[src/rtl/fetch_unit_pkg.sv]
// Shared constants and types for the instruction fetch unit.
// Holds the default word width, reset PC, buffer depth and the FSM state encoding.
package fetch_unit_pkg;

    localparam int          WORD_SIZE_DEF   = 32;
    localparam logic [31:0] RESET_PC_DEF    = 32'h0000_0000;
    localparam int          FETCH_BUF_DEPTH = 2;
    localparam int          PC_STEP         = 4;

    typedef enum logic [1:0] {
        ST_IDLE = 2'd0,
        ST_WAIT = 2'd1,
        ST_DROP = 2'd2
    } fetch_state_t;

    function automatic int count_width(input int depth);
        return $clog2(depth + 1);
    endfunction

endpackage

[src/rtl/fetch_buffer.sv]
// Small synchronous FIFO holding fetched {instruction, PC} pairs.
// Flush wins over push and pop; a push into a full buffer is accepted only alongside a pop.
module fetch_buffer
    import fetch_unit_pkg::*;
#(
    parameter int WIDTH = 2 * WORD_SIZE_DEF,
    parameter int DEPTH = FETCH_BUF_DEPTH,
    localparam int CW   = count_width(DEPTH),
    localparam int PW   = (DEPTH > 1) ? $clog2(DEPTH) : 1
) (
    input  logic             i_clk,
    input  logic             i_rst_n,
    input  logic             i_push,
    input  logic [WIDTH-1:0] i_wdata,
    input  logic             i_pop,
    input  logic             i_flush,
    output logic [WIDTH-1:0] o_rdata,
    output logic             o_full,
    output logic             o_empty,
    output logic [CW-1:0]    o_count
);

    logic [WIDTH-1:0] r_mem [DEPTH];
    logic [PW-1:0]    r_rd_ptr;
    logic [PW-1:0]    r_wr_ptr;
    logic [CW-1:0]    r_count;
    logic             w_do_pop;
    logic             w_do_push;

    function automatic logic [PW-1:0] ptr_inc(input logic [PW-1:0] ptr);
        return (ptr == PW'(DEPTH - 1)) ? '0 : ptr + PW'(1);
    endfunction

    assign o_empty   = (r_count == '0);
    assign o_full    = (r_count == CW'(DEPTH));
    assign o_count   = r_count;
    assign o_rdata   = r_mem[r_rd_ptr];
    assign w_do_pop  = i_pop && !o_empty;
    assign w_do_push = i_push && (!o_full || w_do_pop);

    always_ff @(posedge i_clk or negedge i_rst_n) begin
        if (!i_rst_n) begin
            for (int i = 0; i < DEPTH; i++) begin
                r_mem[i] <= '0;
            end
            r_rd_ptr <= '0;
            r_wr_ptr <= '0;
            r_count  <= '0;
        end else if (i_flush) begin
            r_rd_ptr <= '0;
            r_wr_ptr <= '0;
            r_count  <= '0;
        end else begin
            if (w_do_push) begin
                r_mem[r_wr_ptr] <= i_wdata;
                r_wr_ptr        <= ptr_inc(r_wr_ptr);
            end
            if (w_do_pop) begin
                r_rd_ptr <= ptr_inc(r_rd_ptr);
            end
            r_count <= r_count + CW'(w_do_push) - CW'(w_do_pop);
        end
    end

endmodule

[src/rtl/fetch_unit.sv]
// Instruction fetch unit: one outstanding memory request, a two-entry buffer toward decode,
// and redirect handling that discards an in-flight response through the DROP state.
module fetch_unit
    import fetch_unit_pkg::*;
#(
    parameter int                   WORD_SIZE = WORD_SIZE_DEF,
    parameter logic [WORD_SIZE-1:0] RESET_PC  = WORD_SIZE'(RESET_PC_DEF)
) (
    input  logic                 i_clk,
    input  logic                 i_rst_n,
    output logic                 o_ImemReq,
    output logic [WORD_SIZE-1:0] o_ImemAddr,
    input  logic                 i_ImemAck,
    input  logic [WORD_SIZE-1:0] i_ImemData,
    input  logic                 i_Redirect,
    input  logic [WORD_SIZE-1:0] i_RedirectPc,
    output logic                 o_InstrValid,
    output logic [WORD_SIZE-1:0] o_Instr,
    output logic [WORD_SIZE-1:0] o_InstrPc,
    input  logic                 i_InstrReady,
    output fetch_state_t         o_DbgState
);

    localparam int CW = count_width(FETCH_BUF_DEPTH);
    localparam int EW = 2 * WORD_SIZE;

    fetch_state_t         r_state;
    fetch_state_t         w_state_nxt;
    logic                 r_req;
    logic                 w_req_nxt;
    logic [WORD_SIZE-1:0] r_addr;
    logic [WORD_SIZE-1:0] w_addr_nxt;
    logic [WORD_SIZE-1:0] r_pc;
    logic [WORD_SIZE-1:0] w_pc_nxt;
    logic [WORD_SIZE-1:0] w_target;
    logic                 w_issue;
    logic                 w_push;
    logic                 w_pop;
    logic                 w_room;
    logic [CW:0]          w_occ_after;
    logic [CW-1:0]        w_count;
    logic                 w_full;
    logic                 w_empty;
    logic [EW-1:0]        w_head;

    // Memory side: o_ImemReq/o_ImemAddr hold from issue through the cycle i_ImemAck is high.
    // Decode side: a transfer happens on a rising edge where o_InstrValid && i_InstrReady.
    assign w_pop  = !w_empty && i_InstrReady && !i_Redirect;
    assign w_push = (r_state == ST_WAIT) && i_ImemAck && !i_Redirect && (!w_full || w_pop);

    assign w_target    = i_Redirect ? (i_RedirectPc & ~WORD_SIZE'(3)) : r_pc;
    assign w_occ_after = {1'b0, w_count} + (CW + 1)'(w_push) - (CW + 1)'(w_pop);
    // A new request must still fit once it returns, counting what this edge pushes/pops.
    assign w_room      = i_Redirect || (w_occ_after < (CW + 1)'(FETCH_BUF_DEPTH));

    always_comb begin
        w_state_nxt = r_state;
        w_req_nxt   = r_req;
        w_addr_nxt  = r_addr;
        w_pc_nxt    = w_target;
        w_issue     = 1'b0;
        case (r_state)
            ST_IDLE: begin
                w_issue = w_room;
            end
            ST_WAIT: begin
                if (i_ImemAck) begin
                    w_issue = w_room;
                end else if (i_Redirect) begin
                    w_state_nxt = ST_DROP;
                end
            end
            ST_DROP: begin
                if (i_ImemAck) begin
                    w_issue = w_room;
                end
            end
            default: begin
                w_state_nxt = ST_IDLE;
                w_req_nxt   = 1'b0;
            end
        endcase
        if (w_issue) begin
            w_state_nxt = ST_WAIT;
            w_req_nxt   = 1'b1;
            w_addr_nxt  = w_target;
            w_pc_nxt    = w_target + WORD_SIZE'(PC_STEP);
        end else if ((r_state != ST_IDLE) && i_ImemAck) begin
            w_state_nxt = ST_IDLE;
            w_req_nxt   = 1'b0;
        end
    end

    always_ff @(posedge i_clk or negedge i_rst_n) begin
        if (!i_rst_n) begin
            r_state <= ST_IDLE;
            r_req   <= 1'b0;
            r_addr  <= RESET_PC;
            r_pc    <= RESET_PC;
        end else begin
            r_state <= w_state_nxt;
            r_req   <= w_req_nxt;
            r_addr  <= w_addr_nxt;
            r_pc    <= w_pc_nxt;
        end
    end

    fetch_buffer #(
        .WIDTH (EW),
        .DEPTH (FETCH_BUF_DEPTH)
    ) u_fetch_buffer (
        .i_clk   (i_clk),
        .i_rst_n (i_rst_n),
        .i_push  (w_push),
        .i_wdata ({i_ImemData, r_addr}),
        .i_pop   (w_pop),
        .i_flush (i_Redirect),
        .o_rdata (w_head),
        .o_full  (w_full),
        .o_empty (w_empty),
        .o_count (w_count)
    );

    assign o_ImemReq    = r_req;
    assign o_ImemAddr   = r_addr;
    assign o_InstrValid = !w_empty;
    assign o_Instr      = w_empty ? '0 : w_head[EW-1:WORD_SIZE];
    assign o_InstrPc    = w_empty ? '0 : w_head[WORD_SIZE-1:0];
    assign o_DbgState   = r_state;

    a_req_held: assert property (@(posedge i_clk) disable iff (!i_rst_n)
        (r_req && !i_ImemAck) |=> (r_req && $stable(r_addr)));

    a_ack_needs_req: assert property (@(posedge i_clk) disable iff (!i_rst_n)
        i_ImemAck |-> r_req);

endmodule

[config.mk]
export PLATFORM = ihp-sg13g2
export DESIGN_NAME = fetch_unit
export DESIGN_NICKNAME = d
export VERILOG_FILES = /design/src/rtl/fetch_unit_pkg.sv /design/src/rtl/fetch_buffer.sv /design/src/rtl/fetch_unit.sv
export SDC_FILE = /design/constraint.sdc
export NUM_CORES = 1
export LEC_CHECK = 0
export ABC_AREA = 0
export BUFFER_PORTS_ARGS = -buffer_cell sg13g2_buf_2
export CAP_MARGIN = 20
export CELL_PAD_IN_SITES_DETAIL_PLACEMENT = 1
export CELL_PAD_IN_SITES_GLOBAL_PLACEMENT = 1
export CORE_ASPECT_RATIO = 1.25
export CORE_MARGIN = 20
export CORE_UTILIZATION = 30
export CTS_CLUSTER_DIAMETER = 30
export CTS_CLUSTER_SIZE = 7
export DETAILED_ROUTE_END_ITERATION = 8
export PLACE_DENSITY = 0.67
export SLEW_MARGIN = 15
export SYNTH_ARGS = -nofsm -noshare
export SYNTH_HDL_FRONTEND = slang
export SYNTH_HIERARCHICAL = 1
export SYNTH_SLANG_ARGS = --single-unit
[constraint.sdc]
create_clock -name i_clk -period 3.4 [get_ports i_clk]
set_input_delay 0.68 -clock i_clk [delete_from_list [all_inputs] [get_ports i_clk]]
set_output_delay 0.68 -clock i_clk [all_outputs]
set_load 0.1 [all_outputs]
# Yosys cells after proc, flatten, opt, wreduce, memory -nomap -nowiden
# Index checks and enable logic that the tools add are counted.
classes:
  add_sub_neg: 7
  order_cmp: 4
  eq_ne: 7
  muxes: 27
  bitwise: 3
  n_reduce_logical: 25
ops:
  columns: ["operator", "count"]
  rows:
  - ["$mux W64", 4]
  - ["$bwmux W128", 1]
  - ["$mux W32", 4]
  - ["$demux W64 S1", 1]
  - ["$add A32 B3 Y32 const B", 1]
  - ["$mux W1", 10]
  - ["$mux W2", 5]
  - ["$logic_and A1 B1 Y1", 9]
  - ["$ne A4 B3 Y1 const B", 2]
  - ["$ne A3 B1 Y1 const B", 2]
  - ["$reduce_bool A2 Y1", 3]
  - ["$eq A2 B2 Y1 const B", 2]
  - ["$ge A2 B2 Y1 const B", 2]
  - ["$logic_not A2 Y1", 2]
  - ["$not A1 Y2", 2]
  - ["$pmux W2 S2", 1]
  - ["$reduce_or A2 Y1", 2]
  - ["$add A2 B1 Y3", 1]
  - ["$logic_not A1 Y1", 3]
  - ["$logic_or A1 B1 Y1", 3]
  - ["$lt A3 B2 Y1 const B", 1]
  - ["$reduce_and A3 Y1", 1]
  - ["$reduce_or A3 Y1", 1]
  - ["$sub A3 B1 Y3", 1]
  - ["other kinds (8)", 9]
word_totals:
  reg_bits: 199
  output_inout_bits: 100
  word_cells: 82

# Longest topological paths before layout
# Gate-level depths: netlist of the first run.
logic_depth:
  word_depth: 14
  ltp_mapped: 12
  depth_no_buf: 8

# Modules after synthesis
# Netlist of the first run, hierarchy kept.
modules_own_cells:
  columns: ["module", "instances", "cells_per_inst", "area_per_inst_um2", "seq_area_each_um2"]
  rows:
  - ["fetch_buffer", 1, 372, 10706.8, 6466.5]
  - ["fetch_unit", 1, 465, 7422.6, 3282.2]

# Least setup slack after synthesis of the first run
# OpenSTA, ideal clock, no wires.
synth_timing:
  kind: "input to register"
  startpoint: "input port i_Redirect"
  endpoint: "register u_fetch_buffer/r_mem[67] (netlist name)"
  setup_time_ps: 126
  arrival_time_ps: 2112
  required_time_ps: 3274
  path_slack_ps: 1162
  stages: 12
  n_path_buf: 7
  cell_sequence: "buf_8 -> buf_8 -> buf_1 -> buf_1 -> buf_1 -> o21ai_1 -> and2_1 -> o21ai_1 -> nor3_2 -> buf_8 -> buf_16 -> mux2_1"
synth_between:
  elab_chain_cells: 6
  word_cells_on_any_way: 10
synth_lines:
  columns: ["element", "line_no", "text"]
  rows:
  - ["start, declared", "fetch_unit.sv:15", "input logic i_Redirect,"]
  - ["$logic_not A1 Y1 *", "fetch_unit.sv:48, fetch_unit.sv:49", null]
  - ["$logic_and A1 B1 Y1", "fetch_unit.sv:48", "assign w_pop = !w_empty && i_InstrReady && !i_Redirect;"]
  - ["$logic_or A1 B1 Y1", "fetch_unit.sv:49", "assign w_push = (r_state == ST_WAIT) && i_ImemAck && !i_Redirect && (!w_full || w_pop);"]
  - ["$logic_and A1 B1 Y1 *", "fetch_unit.sv:49", null]
  - ["named net w_push", "fetch_unit.sv:37", "logic w_push;"]
  - ["$logic_and A1 B1 Y1 *", "fetch_buffer.sv:39", "assign w_do_push = i_push && (!o_full || w_do_pop);"]
  - ["$reduce_and A2 Y1 (no line) *", null, null]
  - ["end signal, assigned by index", "fetch_buffer.sv:55", "r_mem[r_wr_ptr] <= i_wdata;"]
  - ["end, declared", "fetch_buffer.sv:23", "logic [WIDTH-1:0] r_mem [DEPTH];"]
# Mark *: on every way through the listed nets, which the timed path passes. The rest lies on a longest branch.
# A chain may end at the register's enable or synchronous reset.

# Worst setup path in the final report of the first run
layout_timing:
  startpoint: "register u_fetch_buffer.r_rd_ptr"
  endpoint: "output port o_Instr[5]"
layout_between:
  elab_chain_cells: 5
layout_lines:
  columns: ["element", "line_no", "text"]
  rows:
  - ["start, declared", "fetch_buffer.sv:24", "logic [PW-1:0] r_rd_ptr;"]
  - ["start signal, assigned", "fetch_buffer.sv:59", "r_rd_ptr <= ptr_inc(r_rd_ptr);"]
  - ["$not A1 Y2 (not written as such)", "fetch_buffer.sv:37", "assign o_rdata = r_mem[r_rd_ptr];"]
  - ["$mux W64 (not written as such) (3 in series)", "fetch_buffer.sv:37", null]
  - ["named net w_head[37]", "fetch_unit.sv:44", "logic [EW-1:0] w_head;"]
  - ["$mux W32", "fetch_unit.sv:127", "assign o_Instr = w_empty ? '0 : w_head[EW-1:WORD_SIZE];"]
  - ["end, declared", "fetch_unit.sv:18", "output logic [WORD_SIZE-1:0] o_Instr,"]
# The timed path passes the listed nets, and every way through them passes these cells. The select of a mux whose other input is x is not followed.

==> metrics.cfg, run 1 <==
[setup_path]
cpMaxStageDelayCell=dfrbpq_1
cpMostUsedCell=buf_1
endpoint_kind=output pin
worst-path-buf-inv=4
crit_chain=buf_1, buf_1, buf_1, mux2_1, nor2b_1, buf_2
worstSetupPathDepth=6
crit_required_ps=2720
slowest_delay_ps=300
start_kind=register
crit_type=reg -> out
critPathTopFamily=buffers and inverters
rr_worst_depth=8
path_max_fanout=8
crit_arrival_ps=1890

[detailed_routing]
first_iter_violations=245
antenna_left=0
wl_per_cell_um=35.2
route.metal3.wl_mm=16.8
routed_wl_mm=39.1
wl_metal2_mm=21.7
drc=0
routed_via_density=6.18
vias=6862
wl_metal4_um=497
drtPass1Iterations=4

[global_routing]
grt_max_degree=17
grt_pass1_vias=7800
antenna_found_initial=0
grt_first_pass_wirelength_mm=59.1
grt-ovfl-total=0
grt_usage=0.0635

[timing]
fin_skew_ps=8.83
worst_pin_slew_ps=540
final-setup-viol-count=0
post-route-period-util=0.756
max_slew_margin=0.785
min_period_ps=2570
hold_viol_final=0
drv_fanout=1
rsz0062_at_grt=false
final_max_slew_viol_count=0
timing.fmax_mhz=389
fin_setup_tns_ps=0

[clock_tree]
cts.clk_slew.worst_paths_ps=40
cts-root-buf=buf_8
cts_tree=built
cts_hold_buffers=0
clockBufferDepth=3
h-tree-depth=5
cts_sinks=199
ctsResizeCount=0
insertion_delay_ps=380
cts_setup_buffers=0
cts_made_buffers=49

[pwr]
irDropWorstVdd_uv=4140
leakagePower_nw=2460
sw_frac_of_total=0.261
pwr-share-comb=0.243
seq_power_share=0.515
power.share.clock=0.242
power.switching_mw=2.31
cellPowerDensity_nw_per_um2=418
p_int_mw=6.53

[logic_synthesis]
netlist_area_um2=18100
synth.distinct_cells=32
avgSynthCellArea_um2=21.7
yosysWarnings=4
postSynthCellCount=837
ys_seq_area_frac=0.538
synth_nets=906
ys_ff_latch=199

[placed_design]
dp_cells=1055
gp_congestion=0.528
dp_hpwl_mm=30.6
port-buffer-count=166

[floorplanning]
die_w_um=260
die_h_um=315
nWellTaps=0
die_area_um2=81800
rows=72
core_um2=59700
initial_core_util=0.304
io_pins=169

[outcome]
status=finished with violations
violations=fanout limit

[min_path]
hold_path.class=reg -> reg
holdPathStages=1

[final_layout]
area_delta_synth_final_pct=16.8
drive_above_1_share=0.208
nNetsFinal=1175
insertedDiodeCount=0
fin_util=0.355
instances_no_fill=1111

[run]
drv_cap=0

[registers in the layout, summed over array words and instances, names as in the netlist]
register	count
o_DbgState	2
r_pc	32
u_fetch_buffer/r_mem	128
o_ImemReq	1
u_fetch_buffer/r_wr_ptr	1
o_ImemAddr	32
u_fetch_buffer/r_rd_ptr	1
u_fetch_buffer/o_count	2
[worst reg2reg max path: stages (launching register included)]
cell and delay [ps]:
dfrbpq_1 250, nor2b_1 210, and2_1 140, and2_1 140
o21ai_1 140, nor3_2 380, buf_8 210, buf_1 240
mux2_1 230
[layout by cell type (no fill, tap or decap), drive strengths merged]
cell type | Yosys | final
and2 | 13 | 13
buf | 55 | 322
xnor2 | 14 | 14
mux2 | 230 | 230
nand4 | 12 | 12
a21o | 7 | 7
xor2 | 20 | 20
o21ai | 39 | 39
nor3 | 12 | 12
a21oi | 23 | 23
dfrbpq | 199 | 199
or3 | 1 | 1
nor2b | 78 | 78
nand3b | 7 | 7
and4 | 1 | 1
nor2 | 16 | 16
or2 | 2 | 2
nand3 | 14 | 14
inv | 21 | 28
nand2 | 46 | 46
nor4 | 13 | 13
a22oi | 2 | 2
a221oi | 1 | 1
nand2b | 11 | 11
[synth_stat cells]
cell type | count | area [µm²]
a21o_1 | 7 | 88.9
a21oi_1 | 22 | 200
a21oi_2 | 1 | 14.5
a221oi_1 | 1 | 14.5
a22oi_1 | 2 | 21.7
and2_1 | 13 | 118
and4_1 | 1 | 14.5
buf_1 | 26 | 189
buf_16 | 5 | 227
buf_2 | 5 | 45.4
buf_4 | 8 | 116
buf_8 | 11 | 259
dfrbpq_1 | 199 | 9750
inv_1 | 21 | 114
mux2_1 | 230 | 4170
nand2_1 | 46 | 334
nand2b_1 | 10 | 90.7
nand2b_2 | 1 | 14.5
nand3_1 | 14 | 127
nand3b_1 | 7 | 88.9
nand4_1 | 12 | 131
nor2_1 | 16 | 116
nor2b_1 | 78 | 708
nor3_1 | 10 | 90.7
nor3_2 | 2 | 32.7
nor4_1 | 10 | 109
nor4_2 | 3 | 65.3
o21ai_1 | 39 | 354
or2_1 | 2 | 18.1
or3_1 | 1 | 12.7
xnor2_1 | 14 | 203
xor2_1 | 20 | 290
[per-layer routing]
metal	GRT usage	up-vias	share of wire
Metal4	0	0	0.013
Metal1	-	3601	-
Metal2	0.163	3202	0.56
Metal3	0.0984	59	0.43
Metal5	0	-	0
[cell type report]
| type | count | area (µm²) |
|---|---|---|
| Multi-Input combinational cell | 562 | 7430 |
| Clock buffer | 49 | 1500 |
| Sequential cell | 199 | 9750 |
| Clock inverter | 7 | 38.1 |
| Timing Repair Buffer | 273 | 2340 |
| Fill cell | 4037 | 38500 |
| Inverter | 21 | 114 |
[logic make-up after synthesis]
group                  synth area share
XOR/XNOR                         0.0272
multiplexers                      0.230
AND/OR/NAND/NOR                   0.114
flip-flops                        0.538
AO/OA/AOI/OAI                    0.0382
buffers and inverters            0.0524
[per-stage QoR]
step	hold slack (ps)	area [µm²]	setup WS [ps]	power, mW
finish	274	21200	829	8.84
global route	289	21200	609	9.17
CTS	280	21200	712	8.92
detailed placement	269	19600	657	6.76
global placement	266	19600	727	6.70
floorplan	256	18100	1160	6.22
[power groups by stage]
| stage | registers, mW | logic (mW) | clock network (mW) |
|---|---|---|---|
| after floorplan | 4.93 | 1.29 | 0 |
| after global placement | 4.56 | 2.15 | 0 |
| after detailed placement | 4.59 | 2.17 | 0 |
| after CTS | 4.57 | 2.18 | 2.17 |
| after global routing | 4.62 | 2.29 | 2.26 |
| final | 4.55 | 2.15 | 2.14 |
[final timing paths]
check                                               startpoint                                     to  slack (ps)
min in group asynchronous                              i_rst_n    u_fetch_buffer/r_mem[8]$_DFFE_PN0P_         600
min reg2reg                                  r_pc[1]$_DFF_PN0_                      r_pc[1]$_DFF_PN0_         270
max                        u_fetch_buffer/r_rd_ptr$_DFFE_PN0P_                             o_Instr[5]         830
min                                          r_pc[1]$_DFF_PN0_                      r_pc[1]$_DFF_PN0_         270
max in group asynchronous                              i_rst_n                     r_pc[24]$_DFF_PN0_        2070
max reg2reg                          o_DbgState[0]$_DFFE_PN0P_  u_fetch_buffer/r_mem[102]$_DFFE_PN0P_        1330
No activity file was read; power rests on OpenSTA's default activity.
==> run 2: changes to the inputs <==
==> constraint.sdc (replaced) <==
create_clock -name i_clk -period 2.4 [get_ports i_clk]
set_input_delay 0.48 -clock i_clk [delete_from_list [all_inputs] [get_ports i_clk]]
set_output_delay 0.48 -clock i_clk [all_outputs]
set_load 0.1 [all_outputs]
==> metrics.cfg, run 2 (synthesis gave the netlist of run 1 again) <==
[clock_tree]
clockBufferDepth=3
cts_tree=built
cts.clk_slew.worst_paths_ps=30
h-tree-depth=5
cts_setup_buffers=0
cts_sinks=199
cts_made_buffers=49
ctsResizeCount=0
insertion_delay_ps=380
cts_hold_buffers=0
cts-root-buf=buf_8

[detailed_routing]
routed_wl_mm=39.0
drc=0
routed_via_density=6.16
drtPass1Iterations=4
antenna_left=0
first_iter_violations=191
wl_per_cell_um=34.8
vias=6906

[final_layout]
insertedDiodeCount=0
drive_above_1_share=0.219
nNetsFinal=1185
largest_register=u_fetch_buffer/r_mem
fin_util=0.356
instances_no_fill=1121
area_delta_synth_final_pct=17.4
layout.cells.most_common=mux2_1
layout_common_cells=230 x mux2_1, 199 x dfrbpq_1, 185 x buf_2
final_area_um2=21300
largest_register_ffs=128

[timing]
post-route-period-util=0.881
fin_setup_tns_ps=0
fin_skew_ps=7.02
final-setup-viol-count=0
min_period_ps=2110
final_max_slew_viol_count=0
hold_viol_final=0
max_slew_margin=0.866
rsz0062_at_grt=false
timing.fmax_mhz=473
worst_pin_slew_ps=336
hold_slack_ps=273
finalWorstSetupSlack_ps=285
drv_fanout=1

[floorplanning]
io_pins=169
core_um2=59700
nWellTaps=0
initial_core_util=0.304
die_h_um=315
rows=72
die_area_um2=81800
die_w_um=260

[global_routing]
grt_max_degree=17
grt_pass1_vias=7856
grt_usage=0.0631
grt-ovfl-total=0
antenna_found_initial=0
grt_first_pass_wirelength_mm=58.7

[placed_design]
gp_congestion=0.532
dpl-instance-area_um2=19700
dp_slack_ps=199
port-buffer-count=166
dp_cells=1065
dp_hpwl_mm=30.4

[min_path]
min-delay-start=r_pc[1]$_DFF_PN0_
holdPathStages=1
hold_path.class=reg -> reg
hold_end=r_pc[1]$_DFF_PN0_

[pwr]
leakagePower_nw=2450
pwr-share-comb=0.243
irDropWorstVdd_uv=4410
seq_power_share=0.516
total_power_mw=12.5
power.share.clock=0.241
power.switching_mw=3.24
sw_frac_of_total=0.259
cellPowerDensity_nw_per_um2=587
p_int_mw=9.26

[setup_path]
reg2reg_to=u_fetch_buffer/r_mem[96]$_DFFE_PN0P_
reg2reg_slack_ps=550
endpoint_kind=output pin
crit_type=reg -> out
crit_required_ps=1920
crit_arrival_ps=1630
worst-path-buf-inv=3
cpMaxStageDelayCell=dfrbpq_1
reg2reg_from=o_DbgState[0]$_DFFE_PN0P_
cpMostUsedCell=buf_2
start_kind=register
path_max_fanout=8
crit_chain=buf_2, buf_1, mux2_1, nor2b_1, buf_2
critPathTopFamily=buffers and inverters
slowest_delay_ps=320
rr_worst_depth=8

[outcome]
status=finished with violations
violations=fanout limit

[run]
drv_cap=0

-- run 2: cell count changes in the layout (fill, tap and decap cells not counted), sizes merged --
cell	delta
buf	+10
-- run 2: worst max-delay path by stage --
stage | from | cells past startpoint | slack, ps | end
6_report | u_fetch_buffer/r_rd_ptr$_DFFE_PN0P_ | 5 | 290 | o_Instr[4]
3_5_place_dp | i_Redirect | 11 | 200 | r_pc[22]$_DFF_PN0_
4_1_cts | u_fetch_buffer/o_count[0]$_DFF_PN0_ | 6 | 120 | o_InstrPc[26]
5_1_grt | u_fetch_buffer/o_count[0]$_DFF_PN0_ | 6 | 120 | o_InstrPc[26]
3_3_place_gp | i_Redirect | 11 | 180 | r_pc[22]$_DFF_PN0_
2_1_floorplan | i_Redirect | 12 | 360 | u_fetch_buffer/r_mem[67]$_DFFE_PN0P_
-- run 2: routing by layer --
metal,global-route usage,wire length [µm]
Metal2,0.158,21600
Metal5,0,0
Metal3,0.101,17300
Metal4,0,120
-- run 2: power by group through the flow --
stage               combinational (mW)  sequential [mW]  clock, mW
floorplan                         1.82             6.99          0
global placement                  3.05             6.46          0
detailed placement                3.07             6.50          0
CTS                               3.09             6.46       3.07
global route                      3.24             6.54       3.20
finish                            3.04             6.44       3.02
-- run 2: final cells by class --
type                       instances  area (µm²)
clock inverter                     7        38.1
clock buffer                      49        1500
fill                            4042       38400
sequential                       199        9750
multi-input combinational        562        7430
timing repair buffer             283        2450
inverter                          21         114
